**config.mk**
```make
export PLATFORM = asap7
export DESIGN_NAME = booth_pp_accumulator_flat
export DESIGN_NICKNAME = d
export VERILOG_FILES = /design/src/rtl/booth_pp_accumulator_if.sv /design/src/rtl/booth_pp_accumulator.sv /design/src/flat_wrapper.sv
export SDC_FILE = /design/constraint.sdc
export NUM_CORES = 1
export LEC_CHECK = 0
export ABC_AREA = 1
export BUFFER_PORTS_ARGS = -buffer_cell BUFx2_ASAP7_75t_R
export CAP_MARGIN = 20
export CORE_ASPECT_RATIO = 2
export CORE_MARGIN = 1.5
export CORE_UTILIZATION = 60
export CORNER = BC
export CTS_CLUSTER_DIAMETER = 50
export DETAILED_ROUTE_END_ITERATION = 8
export PLACE_DENSITY_LB_ADDON = 0.12
export RECOVER_POWER = 50
export SLEW_MARGIN = 15
export SYNTH_ARGS = -nofsm -noshare
export SYNTH_HDL_FRONTEND = slang
export SYNTH_SLANG_ARGS = --single-unit
export TNS_END_PERCENT = 1
```
**constraint.sdc**
```tcl
# times in ps, capacitances in fF
create_clock -name i_clk -period 1500 [get_ports i_clk]
set_clock_uncertainty 20 [all_clocks]
set_input_delay 225 -clock i_clk [delete_from_list [all_inputs] [get_ports i_clk]]
set_output_delay 225 -clock i_clk [all_outputs]
set_load 2 [all_outputs]
```
**src/rtl/booth_pp_accumulator_if.sv**
```systemverilog
// Handshake/data bundle between a radix-4 Booth encoder and booth_pp_accumulator.
// Optional sticky output is present only when PP_ACC_STICKY_EN is defined.
interface booth_pp_accumulator_if #(
  parameter int N      = 24,
  parameter int NUM_PP = (N / 2) + 1
);
  logic           i_valid;
  logic           o_ready;
  logic [N+1:0]   i_pp [0:NUM_PP-1];
  logic [1:0]     i_cz [0:NUM_PP-2];
  logic           o_valid;
  logic           i_ready;
  logic [2*N-1:0] o_product;
`ifdef PP_ACC_STICKY_EN
  logic           o_sticky;

  modport master (
    output i_valid, i_pp, i_cz, i_ready,
    input  o_ready, o_valid, o_product, o_sticky
  );

  modport slave (
    input  i_valid, i_pp, i_cz, i_ready,
    output o_ready, o_valid, o_product, o_sticky
  );
`else
  modport master (
    output i_valid, i_pp, i_cz, i_ready,
    input  o_ready, o_valid, o_product
  );

  modport slave (
    input  i_valid, i_pp, i_cz, i_ready,
    output o_ready, o_valid, o_product
  );
`endif
endinterface

```
**src/rtl/booth_pp_accumulator.sv**
```systemverilog
// Sequential accumulator for radix-4 Booth partial products.
// Captures a full partial-product set, adds one weighted term per cycle
// into a 2N-bit accumulator, then presents the product until accepted.
// Optional macro PP_ACC_STICKY_EN adds o_sticky = OR of o_product[N-2:0].
module booth_pp_accumulator #(
  parameter int N      = 24,
  parameter int NUM_PP = (N / 2) + 1
) (
  input logic                   i_clk,
  input logic                   i_rst,
  booth_pp_accumulator_if.slave bus
);

  localparam int KW = (NUM_PP > 1) ? $clog2(NUM_PP) : 1;
  localparam logic [KW-1:0] K_LAST = KW'(NUM_PP - 1);

  typedef enum logic [1:0] {
    IDLE  = 2'd0,
    ACCUM = 2'd1,
    DONE  = 2'd2
  } state_t;

  state_t         state_q;
  state_t         state_d;

  logic [N+1:0]   pp_q [0:NUM_PP-1];
  // One extra slot kept at zero so the last partial product has no correction.
  logic [1:0]     cz_q [0:NUM_PP-1];
  logic [2*N-1:0] acc_q;
  logic [2*N-1:0] acc_d;
  logic [KW-1:0]  k_q;

  logic [N+1:0]   pp_sel;
  logic [1:0]     cz_sel;
  logic [2*N-1:0] term;
  logic           accept;

  assign accept = (state_q == IDLE) && bus.i_valid;

  // State register.
  always_ff @(posedge i_clk or posedge i_rst) begin
    if (i_rst) begin
      state_q <= IDLE;
    end else begin
      state_q <= state_d;
    end
  end

  // Next-state logic; the last partial product moves ACCUM to DONE.
  always_comb begin
    state_d = state_q;
    case (state_q)
      IDLE:    if (bus.i_valid) state_d = ACCUM;
      ACCUM:   if (k_q == K_LAST) state_d = DONE;
      DONE:    if (bus.i_ready) state_d = IDLE;
      default: state_d = IDLE;
    endcase
  end

  // Handshake outputs decoded from registered state only.
  always_comb begin
    bus.o_ready = (state_q == IDLE);
    bus.o_valid = (state_q == DONE);
  end

  // Select the current partial product and its correction constant.
  always_comb begin
    pp_sel = '0;
    cz_sel = '0;
    for (int unsigned i = 0; i < NUM_PP; i++) begin
      if (k_q == KW'(i)) begin
        pp_sel = pp_q[i];
        cz_sel = cz_q[i];
      end
    end
  end

  // Weighted term: sign-extended pp plus unsigned correction, at weight 4^k.
  always_comb begin
    term  = ({{(N-2){pp_sel[N+1]}}, pp_sel} + {{(2*N-2){1'b0}}, cz_sel})
            << {k_q, 1'b0};
    acc_d = acc_q + term;
  end

  // Capture registers, accumulator and index counter.
  always_ff @(posedge i_clk or posedge i_rst) begin
    if (i_rst) begin
      for (int unsigned i = 0; i < NUM_PP; i++) begin
        pp_q[i] <= '0;
        cz_q[i] <= '0;
      end
      acc_q <= '0;
      k_q   <= '0;
    end else begin
      case (state_q)
        IDLE: begin
          if (accept) begin
            for (int unsigned i = 0; i < NUM_PP; i++) begin
              pp_q[i] <= bus.i_pp[i];
            end
            for (int unsigned i = 0; i + 1 < NUM_PP; i++) begin
              cz_q[i] <= bus.i_cz[i];
            end
            cz_q[NUM_PP-1] <= '0;
            acc_q <= '0;
            k_q   <= '0;
          end
        end
        ACCUM: begin
          acc_q <= acc_d;
          if (k_q != K_LAST) begin
            k_q <= k_q + 1'b1;
          end
        end
        default: ;
      endcase
    end
  end

  assign bus.o_product = acc_q;

`ifdef PP_ACC_STICKY_EN
  logic sticky_q;

  // Sticky tracks the low product bits as each term lands.
  always_ff @(posedge i_clk or posedge i_rst) begin
    if (i_rst) begin
      sticky_q <= 1'b0;
    end else if (accept) begin
      sticky_q <= 1'b0;
    end else if (state_q == ACCUM) begin
      sticky_q <= |acc_d[N-2:0];
    end
  end

  assign bus.o_sticky = sticky_q;
`endif

endmodule

```
**src/flat_wrapper.sv**
```systemverilog
// flat-port wrapper written by rule: the top's interface ports become plain ports
module booth_pp_accumulator_flat 
#(
  parameter int N      = 24,
  parameter int NUM_PP = (N / 2) + 1
)
  (i_clk, i_rst, bus_i_valid, bus_i_pp, bus_i_cz, bus_i_ready, bus_o_ready, bus_o_valid, bus_o_product);
  booth_pp_accumulator_if #(.N(N), .NUM_PP(NUM_PP)) bus_i ();
  input logic i_clk;
  input logic i_rst;
  input wire logic [$bits(bus_i.i_valid)-1:0] bus_i_valid;
  input wire logic [$bits(bus_i.i_pp)-1:0] bus_i_pp;
  input wire logic [$bits(bus_i.i_cz)-1:0] bus_i_cz;
  input wire logic [$bits(bus_i.i_ready)-1:0] bus_i_ready;
  output wire logic [$bits(bus_i.o_ready)-1:0] bus_o_ready;
  output wire logic [$bits(bus_i.o_valid)-1:0] bus_o_valid;
  output wire logic [$bits(bus_i.o_product)-1:0] bus_o_product;
  assign bus_i.i_valid = bus_i_valid;
  assign bus_i.i_pp = {>>{bus_i_pp}};
  assign bus_i.i_cz = {>>{bus_i_cz}};
  assign bus_i.i_ready = bus_i_ready;
  assign bus_o_ready = bus_i.o_ready;
  assign bus_o_valid = bus_i.o_valid;
  assign bus_o_product = bus_i.o_product;
  booth_pp_accumulator #(.N(N), .NUM_PP(NUM_PP)) u_core (.i_clk(i_clk), .i_rst(i_rst), .bus(bus_i));
endmodule
```
# After elaboration in Yosys (flattened, before gate mapping)
# Index checks and enable logic that the tools add are counted.
dict set report totals {
  elab_cells 95
  inputBits 366
  output_inout_bits 50
  reg_bits 416
}
dict set report op_classes {
  n_shift 1
  add_sub_neg 3
  eq_ne 20
  n_mux 35
  reduce_logical 8
}
# operator n
set op_table {}
lappend op_table {{26-bit 2-to-1 mux} 13}
lappend op_table {{48-bit case mux with 2 select lines} 1}
lappend op_table {{48-bit adder} 1}
lappend op_table {{48-bit 2-to-1 mux} 1}
lappend op_table {{48-bit by 5-bit << shifter with 48-bit output} 1}
lappend op_table {{2-bit 2-to-1 mux} 16}
lappend op_table {{26-bit by 3-bit adder with 27-bit output} 1}
lappend op_table {{4-bit == test (second input constant)} 5}
lappend op_table {{4-bit by 3-bit == test with 1-bit output (second input constant)} 4}
lappend op_table {{4-bit by 2-bit == test with 1-bit output (second input constant)} 2}
lappend op_table {{4-bit 2-to-1 mux} 2}
lappend op_table {{4-bit case mux with 2 select lines} 1}
lappend op_table {{2-bit by 1-bit != test with 1-bit output (second input constant)} 3}
lappend op_table {{2-bit case mux with 3 select lines} 1}
lappend op_table {{3-bit AND reduction} 2}
lappend op_table {{4-bit by 1-bit adder with 4-bit output (second input constant)} 1}
lappend op_table {{4-bit by 1-bit == test with 1-bit output (second input constant)} 1}
lappend op_table {{4-bit logical NOT} 1}
lappend op_table {{2-bit != test (second input constant)} 2}
lappend op_table {{4-bit != test (second input constant)} 1}
lappend op_table {{2-bit AND reduction} 2}
lappend op_table {{2-bit by 1-bit == test with 1-bit output (second input constant)} 1}
lappend op_table {{2-bit == test (second input constant)} 1}
lappend op_table {{2-bit logical NOT} 1}
lappend op_table {{2 further kinds} 2}

# Logic depth before layout (Yosys ltp)
# Gate-level depths: netlist of the first run.
dict set report depth {
  word_depth 18
  mapped_depth 36
  mapped_depth_nobuf 34
}

# Worst setup path before layout of the first run
# No wires, ideal clock.
dict set report synth_timing {
  path_kind {flip-flop to flip-flop}
  from {register u_core.k_q[0]}
  to {register u_core.acc_q[31], in the netlist u_core.bus.o_product[31]}
  path_slack_ps 891.4
  period_less_slack_ps 608.6
  path_buffers 4
  stages_incl_launch_ff 34
  setup_time_ps 15.8
  required_time_ps 1464.2
  t_arrival_ps 572.8
  path_cell_list {DFFASRHQNx1 -> BUFx6f -> BUFx6f -> NOR2x2 -> NAND2x2 -> BUFx4f -> BUFx4f -> OAI22x1 -> NOR3x1 -> NAND3x1 -> FAx1 -> INVx1 -> OAI21x1 -> NOR2x2 -> NAND2x2 -> NAND2x1 -> NAND2x1 -> NOR2x1 -> INVx1 -> AOI21x1 -> OAI21x1 -> NAND2x1 -> NAND2x1 -> INVx1 -> NOR3x1 -> NOR2x1 -> NAND2x1 -> NOR2x1 -> NAND2x1 -> NOR2x1 -> NAND2x1 -> NAND2x1 -> XOR2x2 -> OAI22x1}
}
dict set report synth_between {
  elab_chain_cells 18
  word_cells_on_any_way 43
}
# item line_no
set synth_lines {}
lappend synth_lines {{from (decl)} booth_pp_accumulator.sv:31} ;# logic [KW-1:0] k_q;
lappend synth_lines {{from (signal assigned)} booth_pp_accumulator.sv:112} ;# k_q <= k_q + 1'b1;
lappend synth_lines {{4-bit logical NOT} booth_pp_accumulator.sv:71} ;# if (k_q == KW'(i)) begin
lappend synth_lines {{26-bit 2-to-1 mux / 2-bit 2-to-1 mux (equally long branches) (13 in series)} booth_pp_accumulator.sv:71}
lappend synth_lines {{26-bit by 3-bit adder with 27-bit output} booth_pp_accumulator.sv:80} ;# term = ({{(N-2){pp_sel[N+1]}}, pp_sel} + {{(2*N-2){1'b0}}, cz_sel})
lappend synth_lines {{48-bit by 5-bit << shifter with 48-bit output *} booth_pp_accumulator.sv:80}
lappend synth_lines {{48-bit adder *} booth_pp_accumulator.sv:82} ;# acc_d = acc_q + term;
lappend synth_lines {{48-bit case mux with 2 select lines *} booth_pp_accumulator.sv:95} ;# case (state_q)
lappend synth_lines {{to (signal assigned)} booth_pp_accumulator.sv:92} ;# acc_q <= '0;
lappend synth_lines {{to (signal assigned)} booth_pp_accumulator.sv:105} ;# acc_q <= '0;
lappend synth_lines {{to (signal assigned)} booth_pp_accumulator.sv:110} ;# acc_q <= acc_d;
lappend synth_lines {{to (decl)} booth_pp_accumulator.sv:29} ;# logic [2*N-1:0] acc_q;
# Every way passes the cells marked *; elsewhere a longest branch is shown, timed or not.
# A chain may end at the register's enable or synchronous reset.

# Worst setup path in the final report of the first run
dict set report layout_timing {
  from {register u_core.k_q[0]}
  to {register u_core.acc_q[40], in the netlist u_core.bus.o_product[40]}
}
# The elaborated chain is that of the path after synthesis.

==> results of run 1 <==
## final timing paths
check	start	end	cells after the start	slack, ps
min	u_core.bus.o_product[4]$_DFFE_PP0P_	u_core.bus.o_product[4]$_DFFE_PP0P_	1	25
min in group asynchronous	i_rst	u_core.pp_q[146]$_DFFE_PP0P_	2	227
min reg2reg	u_core.bus.o_product[4]$_DFFE_PP0P_	u_core.bus.o_product[4]$_DFFE_PP0P_	1	25
max reg2reg	u_core.k_q[0]$_DFFE_PP0P_	u_core.bus.o_product[40]$_DFFE_PP0P_	30	551
max	u_core.k_q[0]$_DFFE_PP0P_	u_core.bus.o_product[40]$_DFFE_PP0P_	30	551
max in group asynchronous	i_rst	u_core.bus.o_product[45]$_DFFE_PP0P_	5	804
## per-stage QoR
| step | cells | hold slack [ps] |
|---|---|---|
| final | 5175 | 24.8 |
| after global routing | 5175 | 26.1 |
| after CTS | 5172 | 24.6 |
| after detailed placement | 5133 | 24.3 |
| after global placement | 5133 | 24.6 |
| after floorplan | 4583 | 21.8 |
## final cells by class
class	count	share of cell area
well taps	308	0.0156
repair buffers	451	0.0579
clock inverters	10	0.00370
flip-flops and latches	416	0.274
multi-input cells	3092	0.568
tie cells	416	0.0316
inverters	453	0.0351
clock buffers	29	0.0136
## placed cells by master, fill, tap and decap left out, types with 23 or more instances in the layout
cell,n
BUFx2,430
NAND2x1,522
NOR2x2,27
AOI21x1,246
NOR3x1,126
XOR2x2,45
TIEHIx1,416
BUFx3,23
OAI22x1,50
AO21x1,386
NAND3x1,253
DFFASRHQNx1,416
NOR2x1,968
NAND2x2,32
AND2x2,38
INVx1,440
OAI21x1,299
## logic make-up after synthesis
kind of cell | count (synthesis) | share of synthesized area
DFF | 416 | 0.302
AOI/OAI and AO/OA | 1033 | 0.212
and+or+nand+nor | 2001 | 0.395
adders and majority gates | 8 | 0.00271
other | 1 | 0.0000837
xor gates and xnor gates | 50 | 0.0153
buffers and inverters | 659 | 0.0729
## synth_stat cells (2+ instances only)
cell and count:
NOR2x1 969, NAND2x1 523, INVx1 440, DFFASRHQNx1 416, AO21x1 386, OAI21x1 299
NAND3x1 253, AOI21x1 246, NOR3x1 126, BUFx2 123, OAI22x1 50, XOR2x2 45
BUFx3 39, AND2x2 38, NAND2x2 31, NOR2x2 26, AO32x1 22, OA21x2 16
BUFx6f 14, OR2x2 13, AND3x1 12, BUFx4f 11, BUFx4 9, BUFx5 9
INVx2 7, AOI211x1 5, FAx1 5, XNOR2x2 5, AOI22x1 4, AND4x1 3
AO22x1 3, MAJx2 3, INVx3 2, INVx4 2, INVx5 2, OR3x1 2
OR4x1 2
## registers in the layout (all words and copies together) (netlist names)
register,count
u_core.bus.o_product,48
u_core.state_q,2
u_core.pp_q,338
u_core.cz_q,24
u_core.k_q,4
## per-layer routing
layer  track usage  wire [um]  part of all wire
M2           0.323       4260              0.28
M3           0.387       8330              0.54
M4          0.0412       1740              0.11
M5          0.0717       1070             0.069
M6        0.000352          3           0.00019
M7         0.00448         48            0.0031
==> metrics.md, run 1 <==
| Metric | Value |
|---|---|
| Outcome | `finished, violations left` |
| Violated checks | `max-capacitance violations, max-slew violations` |
| Fin. Hold Viols | `0` |
| Slew @ Worst Pin | `slightly below 500 ps` |
| Final WL | `~15000 um` |
| Die Area | `~0.0011 mm2` |
| Fin crit share | `0.633` |
| Post-placement setup slack | `between 500 and 600 ps` |
| Finish-stage setup viols | `0` |
| Chip Height | `about 45 um` |
| Cell Area, Synth | `~520 um2` |
| MaxCap Viol Count | `4` |
| CTS Buf Count | `22` |
| CP Capture Type | `register` |
| RSZ-0062 raised after global routing | `no` |
| Synth area leader | `DFFASRHQNx1` |
| First-pass GRT wire length | `around 22000 um` |
| Final setup margin | `between 500 and 600 ps` |
| Clock Pin Slew Worst Setup and Hold Paths | `16 ps` |
| Detail Route Antenna Nets | `0` |
| Synthesized flop and latch total | `about 420` |
| CTS root buffer | `BUFx8` |
| Post-CTS setup buffers | `0` |
| Synth top area share | `0.302` |
| Worst path most repeated cell | `NAND2x1` |
| Hold/Removal Path Class | `reg2reg` |
| Area after DPL | `566 um2` |
| Initial Utilization | `0.603` |
| Die X | `approximately 24 um` |
| Fmax | `1050 MHz` |
| Finished Core Util | `0.664` |
| Layout Nets | `approximately 5200` |
| Drt drc | `0` |
| Clock Latency Late Sink | `about 80 ps` |
| Aggregate global routing overflow | `0` |
| 1st-iter DRT viols | `796` |
| Synth-to-layout area growth | `10.0%` |
| Pre-Repair DR Iteration Count | `4` |
| Wire per inst | `around 3 um` |
| Final HPWL DP | `roughly 13000 um` |
| Yosys synthesis warning count | `1` |
| CP Launch Type | `register` |
| Number of distinct library cells after synthesis | `44` |
| CTS tree | `built` |
| Tmin final | `949 ps` |
| Arrival @ worst endpoint | `986 ps` |
| Worst EP required | `approximately 1500 ps` |
| Crit Path Max Fanout | `47` |
| # clock sinks | `~420` |
| TNS Setup | `0 ps` |
| Sequential fraction of the synthesis area | `0.302` |
| Area contributors post-synth | `DFFASRHQNx1 30%, NOR2x1 16%, NAND2x1 8.8%` |
| Core ar. | `867 um2` |
| Filler Cell Count | `about 5000` |
| Vias | `39048` |
| CTS H-tree lvls | `1` |
| Cts repair resizes | `0` |
| DR vias/cell | `around 7.5` |
| Port buffer count | `between 400 and 500` |
| Num ports | `roughly 420` |
| CP peak stage delay | `111 ps` |
| Post-route cell area | `575 um2` |
| Crit path max-delay family | `simple AND/OR/NAND/NOR gates` |
| Clock Path Buffers | `3` |
| Slew margin rel. | `-0.528` |
| Slew Viols, Final | `412` |
| FF/Latch Area | `between 150 and 200 um2` |
| Vias in the first global route | `between 30000 and 40000` |
| CTS Hold Bufs | `0` |
| Row count | `about 150` |
| Syn Inst Count | `about 4200` |
| Async set-reset flop share out of synthesis | `1.00` |
| Syn avg cell area | `approximately 0.13 um2` |
| Share of post-route cells with drive strength above 1 | `0.141` |
| Inserted Diodes | `0` |
| WP buf/inv | `4` |
| Worst path slowest cell | `NAND2x2` |
| Setup CP Type | `reg2reg` |
| Main synth FF type | `DFFASRHQNx1` |
| Area of the multi-input gates | `327 um2` |
| Largest net degree at the start of global routing | `~130` |
| Gr usage total | `0.171` |
| RePlAce Congestion | `0.714` |
Power of run 1 is left out: the tool's default activity adds up to more than one toggle a clock period on the data nets, which glitch-free logic cannot reach.
==> inputs of run 2 (changes only) <==
--- a/config.mk
+++ b/config.mk
@@ -10,7 +10,7 @@
 export CAP_MARGIN = 20
 export CORE_ASPECT_RATIO = 2
 export CORE_MARGIN = 1.5
-export CORE_UTILIZATION = 60
+export CORE_UTILIZATION = 55
 export CORNER = BC
 export CTS_CLUSTER_DIAMETER = 50
 export DETAILED_ROUTE_END_ITERATION = 8
==> constraint.sdc (replaced) <==
# times in ps, capacitances in fF
create_clock -name i_clk -period 830 [get_ports i_clk]
set_clock_uncertainty 20 [all_clocks]
set_input_delay 124.5 -clock i_clk [delete_from_list [all_inputs] [get_ports i_clk]]
set_output_delay 124.5 -clock i_clk [all_outputs]
set_load 2 [all_outputs]
==> run 2 against run 1 <==
The flow still finishes with violations (max-capacitance violations, max-slew violations). Routed wire length is 3.7% higher. Maximum frequency is 22% higher. Cell area is 0.99% higher.
==> metrics.md, run 2 (synthesis results as in run 1) <==
| Metric | Value |
|---|---|
| Finish-stage setup viols | `0` |
| DR vias/cell | `7.54` |
| Cts repair resizes | `0` |
| Synth-to-layout area growth | `11.1%` |
| TNS Setup | `0 ps` |
| Wire per inst | `3.07 um` |
| WHS | `between 20 and 30 ps` |
| R2R Path End | `u_core.bus.o_product[30]$_DFFE_PP0P_` |
| Clock Pin Slew Worst Setup and Hold Paths | `18 ps` |
| Clock Latency Late Sink | `just over 70 ps` |
| Max reg flops | `~340` |
| RSZ-0062 raised after global routing | `no` |
| Worst EP required | `862 ps` |
| Violated checks | `max-capacitance violations, max-slew violations` |
| Final WL | `around 16000 um` |
| # clock sinks | `416` |
| Inserted Diodes | `0` |
| Final setup margin | `approximately 54 ps` |
| CTS Hold Bufs | `0` |
| Layout Nets | `about 5300` |
| Pre-Repair DR Iteration Count | `4` |
| Port buffer count | `around 420` |
| Post-CTS setup buffers | `0` |
| Post-placement setup slack | `between 70 and 80 ps` |
| Slew margin rel. | `-0.949` |
| Tmin final | `776 ps` |
| CP peak stage delay | `approximately 78 ps` |
| RePlAce Congestion | `~0.7` |
| Reg with most FFs | `u_core.pp_q` |
| Final HPWL DP | `~13000 um` |
| Setup CP Type | `reg2reg` |
| Worst path slowest cell | `DFFASRHQNx1` |
| Worst path most repeated cell | `NAND2x1` |
| Crit Path Max Fanout | `22` |
| Leading cell types in the layout, fill and taps excluded | `968 x NOR2x1, 522 x NAND2x1, 440 x INVx1` |
| Hold/Removal Path Class | `reg2reg` |
| Worst setup path endpoint | `u_core.bus.o_product[30]$_DFFE_PP0P_` |
| Core ar. | `946 um2` |
| Outcome | `finished, violations left` |
| CP Capture Type | `register` |
| Chip Height | `around 47 um` |
| Detail Route Antenna Nets | `0` |
| CP Launch Type | `register` |
| Origin of the worst setup path | `u_core.k_q[0]$_DFFE_PP0P_` |
| First-pass GRT wire length | `22600 um` |
| Area of the multi-input gates | `327 um2` |
| Die Area | `about 0.0012 mm2` |
| Die X | `~25 um` |
| FF-to-FF Start | `u_core.k_q[0]$_DFFE_PP0P_` |
| Gr usage total | `0.162` |
| 1st-iter DRT viols | `just under 800` |
| Reg2reg setup slack | `54 ps` |
| Initial Utilization | `0.553` |
| Clock Path Buffers | `3` |
| Leading cell type in the layout, fill and taps excluded | `NOR2x1` |
| CTS H-tree lvls | `1` |
| R2R depth | `31` |
| Slew Viols, Final | `255` |
| Fin. Hold Viols | `0` |
| CTS tree | `built` |
| Largest net degree at the start of global routing | `around 120` |
| Vias | `about 39000` |
| CTS Buf Count | `21` |
| Num ports | `roughly 420` |
| Drt drc | `0` |
| Arrival @ worst endpoint | `809 ps` |
| MaxCap Viol Count | `2` |
| Fmax | `around 1300 MHz` |
| Filler Cell Count | `approximately 5500` |
| Aggregate global routing overflow | `0` |
| CTS root buffer | `BUFx16f` |
| Slew @ Worst Pin | `a little over 600 ps` |
| Fin crit share | `0.935` |
| Share of post-route cells with drive strength above 1 | `0.147` |
| Vias in the first global route | `between 30000 and 40000` |
| Row count | `between 150 and 200` |
| FF/Latch Area | `158 um2` |
-- run 2: cell count changes in the layout (fill, tap and decap cells not counted), sizes merged --
cell and delta:
BUF +29, INV +5, CKINVDC -2
-- run 2: worst min path at each step --
stage,cells after the start,startpoint,to,slack [ps]
after CTS,1,u_core.bus.o_product[4]$_DFFE_PP0P_,u_core.bus.o_product[4]$_DFFE_PP0P_,26
after floorplan,1,u_core.bus.o_product[4]$_DFFE_PP0P_,u_core.bus.o_product[4]$_DFFE_PP0P_,22
final,1,u_core.bus.o_product[4]$_DFFE_PP0P_,u_core.bus.o_product[4]$_DFFE_PP0P_,25
after detailed placement,1,u_core.bus.o_product[4]$_DFFE_PP0P_,u_core.bus.o_product[4]$_DFFE_PP0P_,26
after global placement,1,u_core.bus.o_product[4]$_DFFE_PP0P_,u_core.bus.o_product[4]$_DFFE_PP0P_,25
after global routing,1,u_core.bus.o_product[4]$_DFFE_PP0P_,u_core.bus.o_product[4]$_DFFE_PP0P_,28
-- run 2: final cells by class --
type,instances,area share
repair buffers,484,0.0644
clock inverters,13,0.00294
well taps,322,0.0162
clock buffers,25,0.0162
multi-input cells,3092,0.563
tie cells,416,0.0313
inverters,453,0.0347
flip-flops and latches,416,0.271
-- run 2: metal layers --
| layer | wire, um | vias to the layer above | global-route usage |
|---|---|---|---|
| M1 | - | 14410 | - |
| M2 | 4500 | 21845 | 0.306 |
| M3 | 8540 | 2667 | 0.367 |
| M4 | 1650 | 454 | 0.0331 |
| M5 | 1320 | 5 | 0.0796 |
| M6 | 0 | 7 | 0.0000533 |
| M7 | 10 | - | 0.000906 |
-- run 2: critical path: cells and delay by family, from the launching register on --
kind	cells	cell delay, ps
flip-flops	1	78
AND/OR/NAND/NOR	20	417
AO/OA/AOI/OAI	5	89
adder cells (fa/ha/maj)	1	38
XOR/XNOR	1	29
buffers and inverters	4	61
-- run 2: metrics by stage --
step	util	instance area [um2]	cells
2_1_floorplan	-	541	4583
3_3_place_gp	0.603	570	5182
3_5_place_dp	0.603	570	5182
4_1_cts	0.614	581	5220
5_1_grt	0.614	581	5221
6_report	0.614	581	5221
Power of run 2 is left out for the same reason.
==> inputs of run 3 (changes only) <==
--- a/config.mk
+++ b/config.mk
@@ -15,7 +15,6 @@
 export CTS_CLUSTER_DIAMETER = 50
 export DETAILED_ROUTE_END_ITERATION = 8
 export PLACE_DENSITY_LB_ADDON = 0.12
-export RECOVER_POWER = 50
 export SLEW_MARGIN = 15
 export SYNTH_ARGS = -nofsm -noshare
 export SYNTH_HDL_FRONTEND = slang
==> run 3 against run 2 <==
The flow finishes with violations (max-slew violations). Global-route usage unchanged. Clock-buffer cell count unchanged. Critical endpoint unchanged. Die area unchanged. Largest cell class unchanged. Cell count unchanged. Core utilization about the same.
==> metrics.md, run 3 (synthesis results as in run 1) <==
| Metric | Value |
|---|---|
| Outcome | `finished, violations left` |
| Violated checks | `max-slew violations` |
| Final WL | `between 15000 and 20000 um` |
| Clock Path Buffers | `3` |
| WHS | `about 25 ps` |
| CTS H-tree lvls | `1` |
| Setup CP Type | `reg2reg` |
| Vias | `between 30000 and 40000` |
| Worst path slowest cell | `DFFASRHQNx1` |
| Post-CTS setup buffers | `0` |
| CP peak stage delay | `approximately 78 ps` |
| Max reg flops | `338` |
| Drt drc | `0` |
| Worst EP required | `around 860 ps` |
| Arrival @ worst endpoint | `about 800 ps` |
| Aggregate global routing overflow | `0` |
| Fmax | `~1300 MHz` |
| Cts repair resizes | `0` |
| Die X | `around 25 um` |
| Hold/Removal Path Class | `reg2reg` |
| RSZ-0062 raised after global routing | `no` |
| MaxCap Viol Count | `0` |
| Reg with most FFs | `u_core.pp_q` |
| Final HPWL DP | `13300 um` |
| Crit Path Max Fanout | `22` |
| Finish-stage setup viols | `0` |
| Vias in the first global route | `35647` |
| Wire per inst | `between 3 and 4 um` |
| Clock Latency Late Sink | `74 ps` |
| CTS root buffer | `BUFx16f` |
| Die Area | `between 0.001 and 0.0015 mm2` |
| Slew Viols, Final | `30` |
| Inserted Diodes | `0` |
| RePlAce Congestion | `approximately 0.7` |
| Clock Pin Slew Worst Setup and Hold Paths | `between 15 and 20 ps` |
| Initial Utilization | `0.553` |
| 1st-iter DRT viols | `between 700 and 800` |
| Slew margin rel. | `-0.0341` |
| Slew @ Worst Pin | `~330 ps` |
| Fin crit share | `0.930` |
| CP Capture Type | `register` |
| Fin. Hold Viols | `0` |
| TNS Setup | `0 ps` |
| Largest net degree at the start of global routing | `124` |
| DR vias/cell | `approximately 7.5` |
| Synth-to-layout area growth | `11.2%` |
| CTS tree | `built` |
| CP Launch Type | `register` |
| Port buffer count | `around 420` |
| Pre-Repair DR Iteration Count | `4` |
| Leading cell types in the layout, fill and taps excluded | `968 x NOR2x1, 522 x NAND2x1, 439 x INVx1` |
| # clock sinks | `416` |
| Filler Cell Count | `5526` |
| Chip Height | `about 47 um` |
| Detail Route Antenna Nets | `0` |
| Share of post-route cells with drive strength above 1 | `0.147` |
| Worst path most repeated cell | `NAND2x1` |
| Num ports | `approximately 420` |
| Tmin final | `772 ps` |
| Core ar. | `946 um2` |
| First-pass GRT wire length | `22600 um` |
| Row count | `around 160` |
| Layout Nets | `between 5000 and 6000` |
| CTS Buf Count | `21` |
| Leading cell type in the layout, fill and taps excluded | `NOR2x1` |
| CTS Hold Bufs | `0` |
| Gr usage total | `0.162` |
-- run 3: worst max-delay path: cells and delay by family (launching register included) --
family / cells / cell delay, ps
AND/OR/NAND/NOR: 20 / 413
AO/OA/AOI/OAI: 5 / 89
flip-flops: 1 / 78
buffers and inverters: 4 / 62
adder cells (fa/ha/maj): 1 / 38
XOR/XNOR: 1 / 29
-- run 3: layout make-up --
cell class | count | area (um2) | share of cell area
Tap cell | 322 | 9.39 | 0.0161
Sequential cell | 416 | 158 | 0.271
Timing Repair Buffer | 484 | 37.6 | 0.0647
Tie cell | 416 | 18.2 | 0.0313
Multi-Input combinational cell | 3092 | 327 | 0.563
Clock buffer | 25 | 9.39 | 0.0161
Inverter | 453 | 20.3 | 0.0348
Clock inverter | 13 | 1.71 | 0.00293
-- run 3: final timing paths --
path,startpoint,cells after the start,slack [ps],to
max,u_core.k_q[0]$_DFFE_PP0P_,31,58,u_core.bus.o_product[30]$_DFFE_PP0P_
min reg2reg,u_core.bus.o_product[4]$_DFFE_PP0P_,1,25,u_core.bus.o_product[4]$_DFFE_PP0P_
min,u_core.bus.o_product[4]$_DFFE_PP0P_,1,25,u_core.bus.o_product[4]$_DFFE_PP0P_
min in group asynchronous,i_rst,2,50,u_core.pp_q[126]$_DFFE_PP0P_
max in group asynchronous,i_rst,3,570,u_core.pp_q[38]$_DFFE_PP0P_
max reg2reg,u_core.k_q[0]$_DFFE_PP0P_,31,58,u_core.bus.o_product[30]$_DFFE_PP0P_
-- run 3: metrics by stage --
step	worst slack, ps	area [um2]	util	std cells
after CTS	74.5	581	0.614	5220
after global routing	39.9	581	0.615	5221
after floorplan	221	541	-	4583
after global placement	81.9	570	0.603	5182
final	57.8	581	0.615	5221
after detailed placement	77.0	570	0.603	5182
-- run 3: metal layers --
metal | vias to the layer above | GRT usage | wire length, um
M3 | 2641 | 0.367 | 8560
M5 | 4 | 0.0796 | 1300
M6 | 6 | 0.0000533 | 0
M2 | 21837 | 0.306 | 4500
M7 | - | 0.000906 | 10
M1 | 14410 | - | -
M4 | 455 | 0.0331 | 1640
Power of run 3 is left out for the same reason.
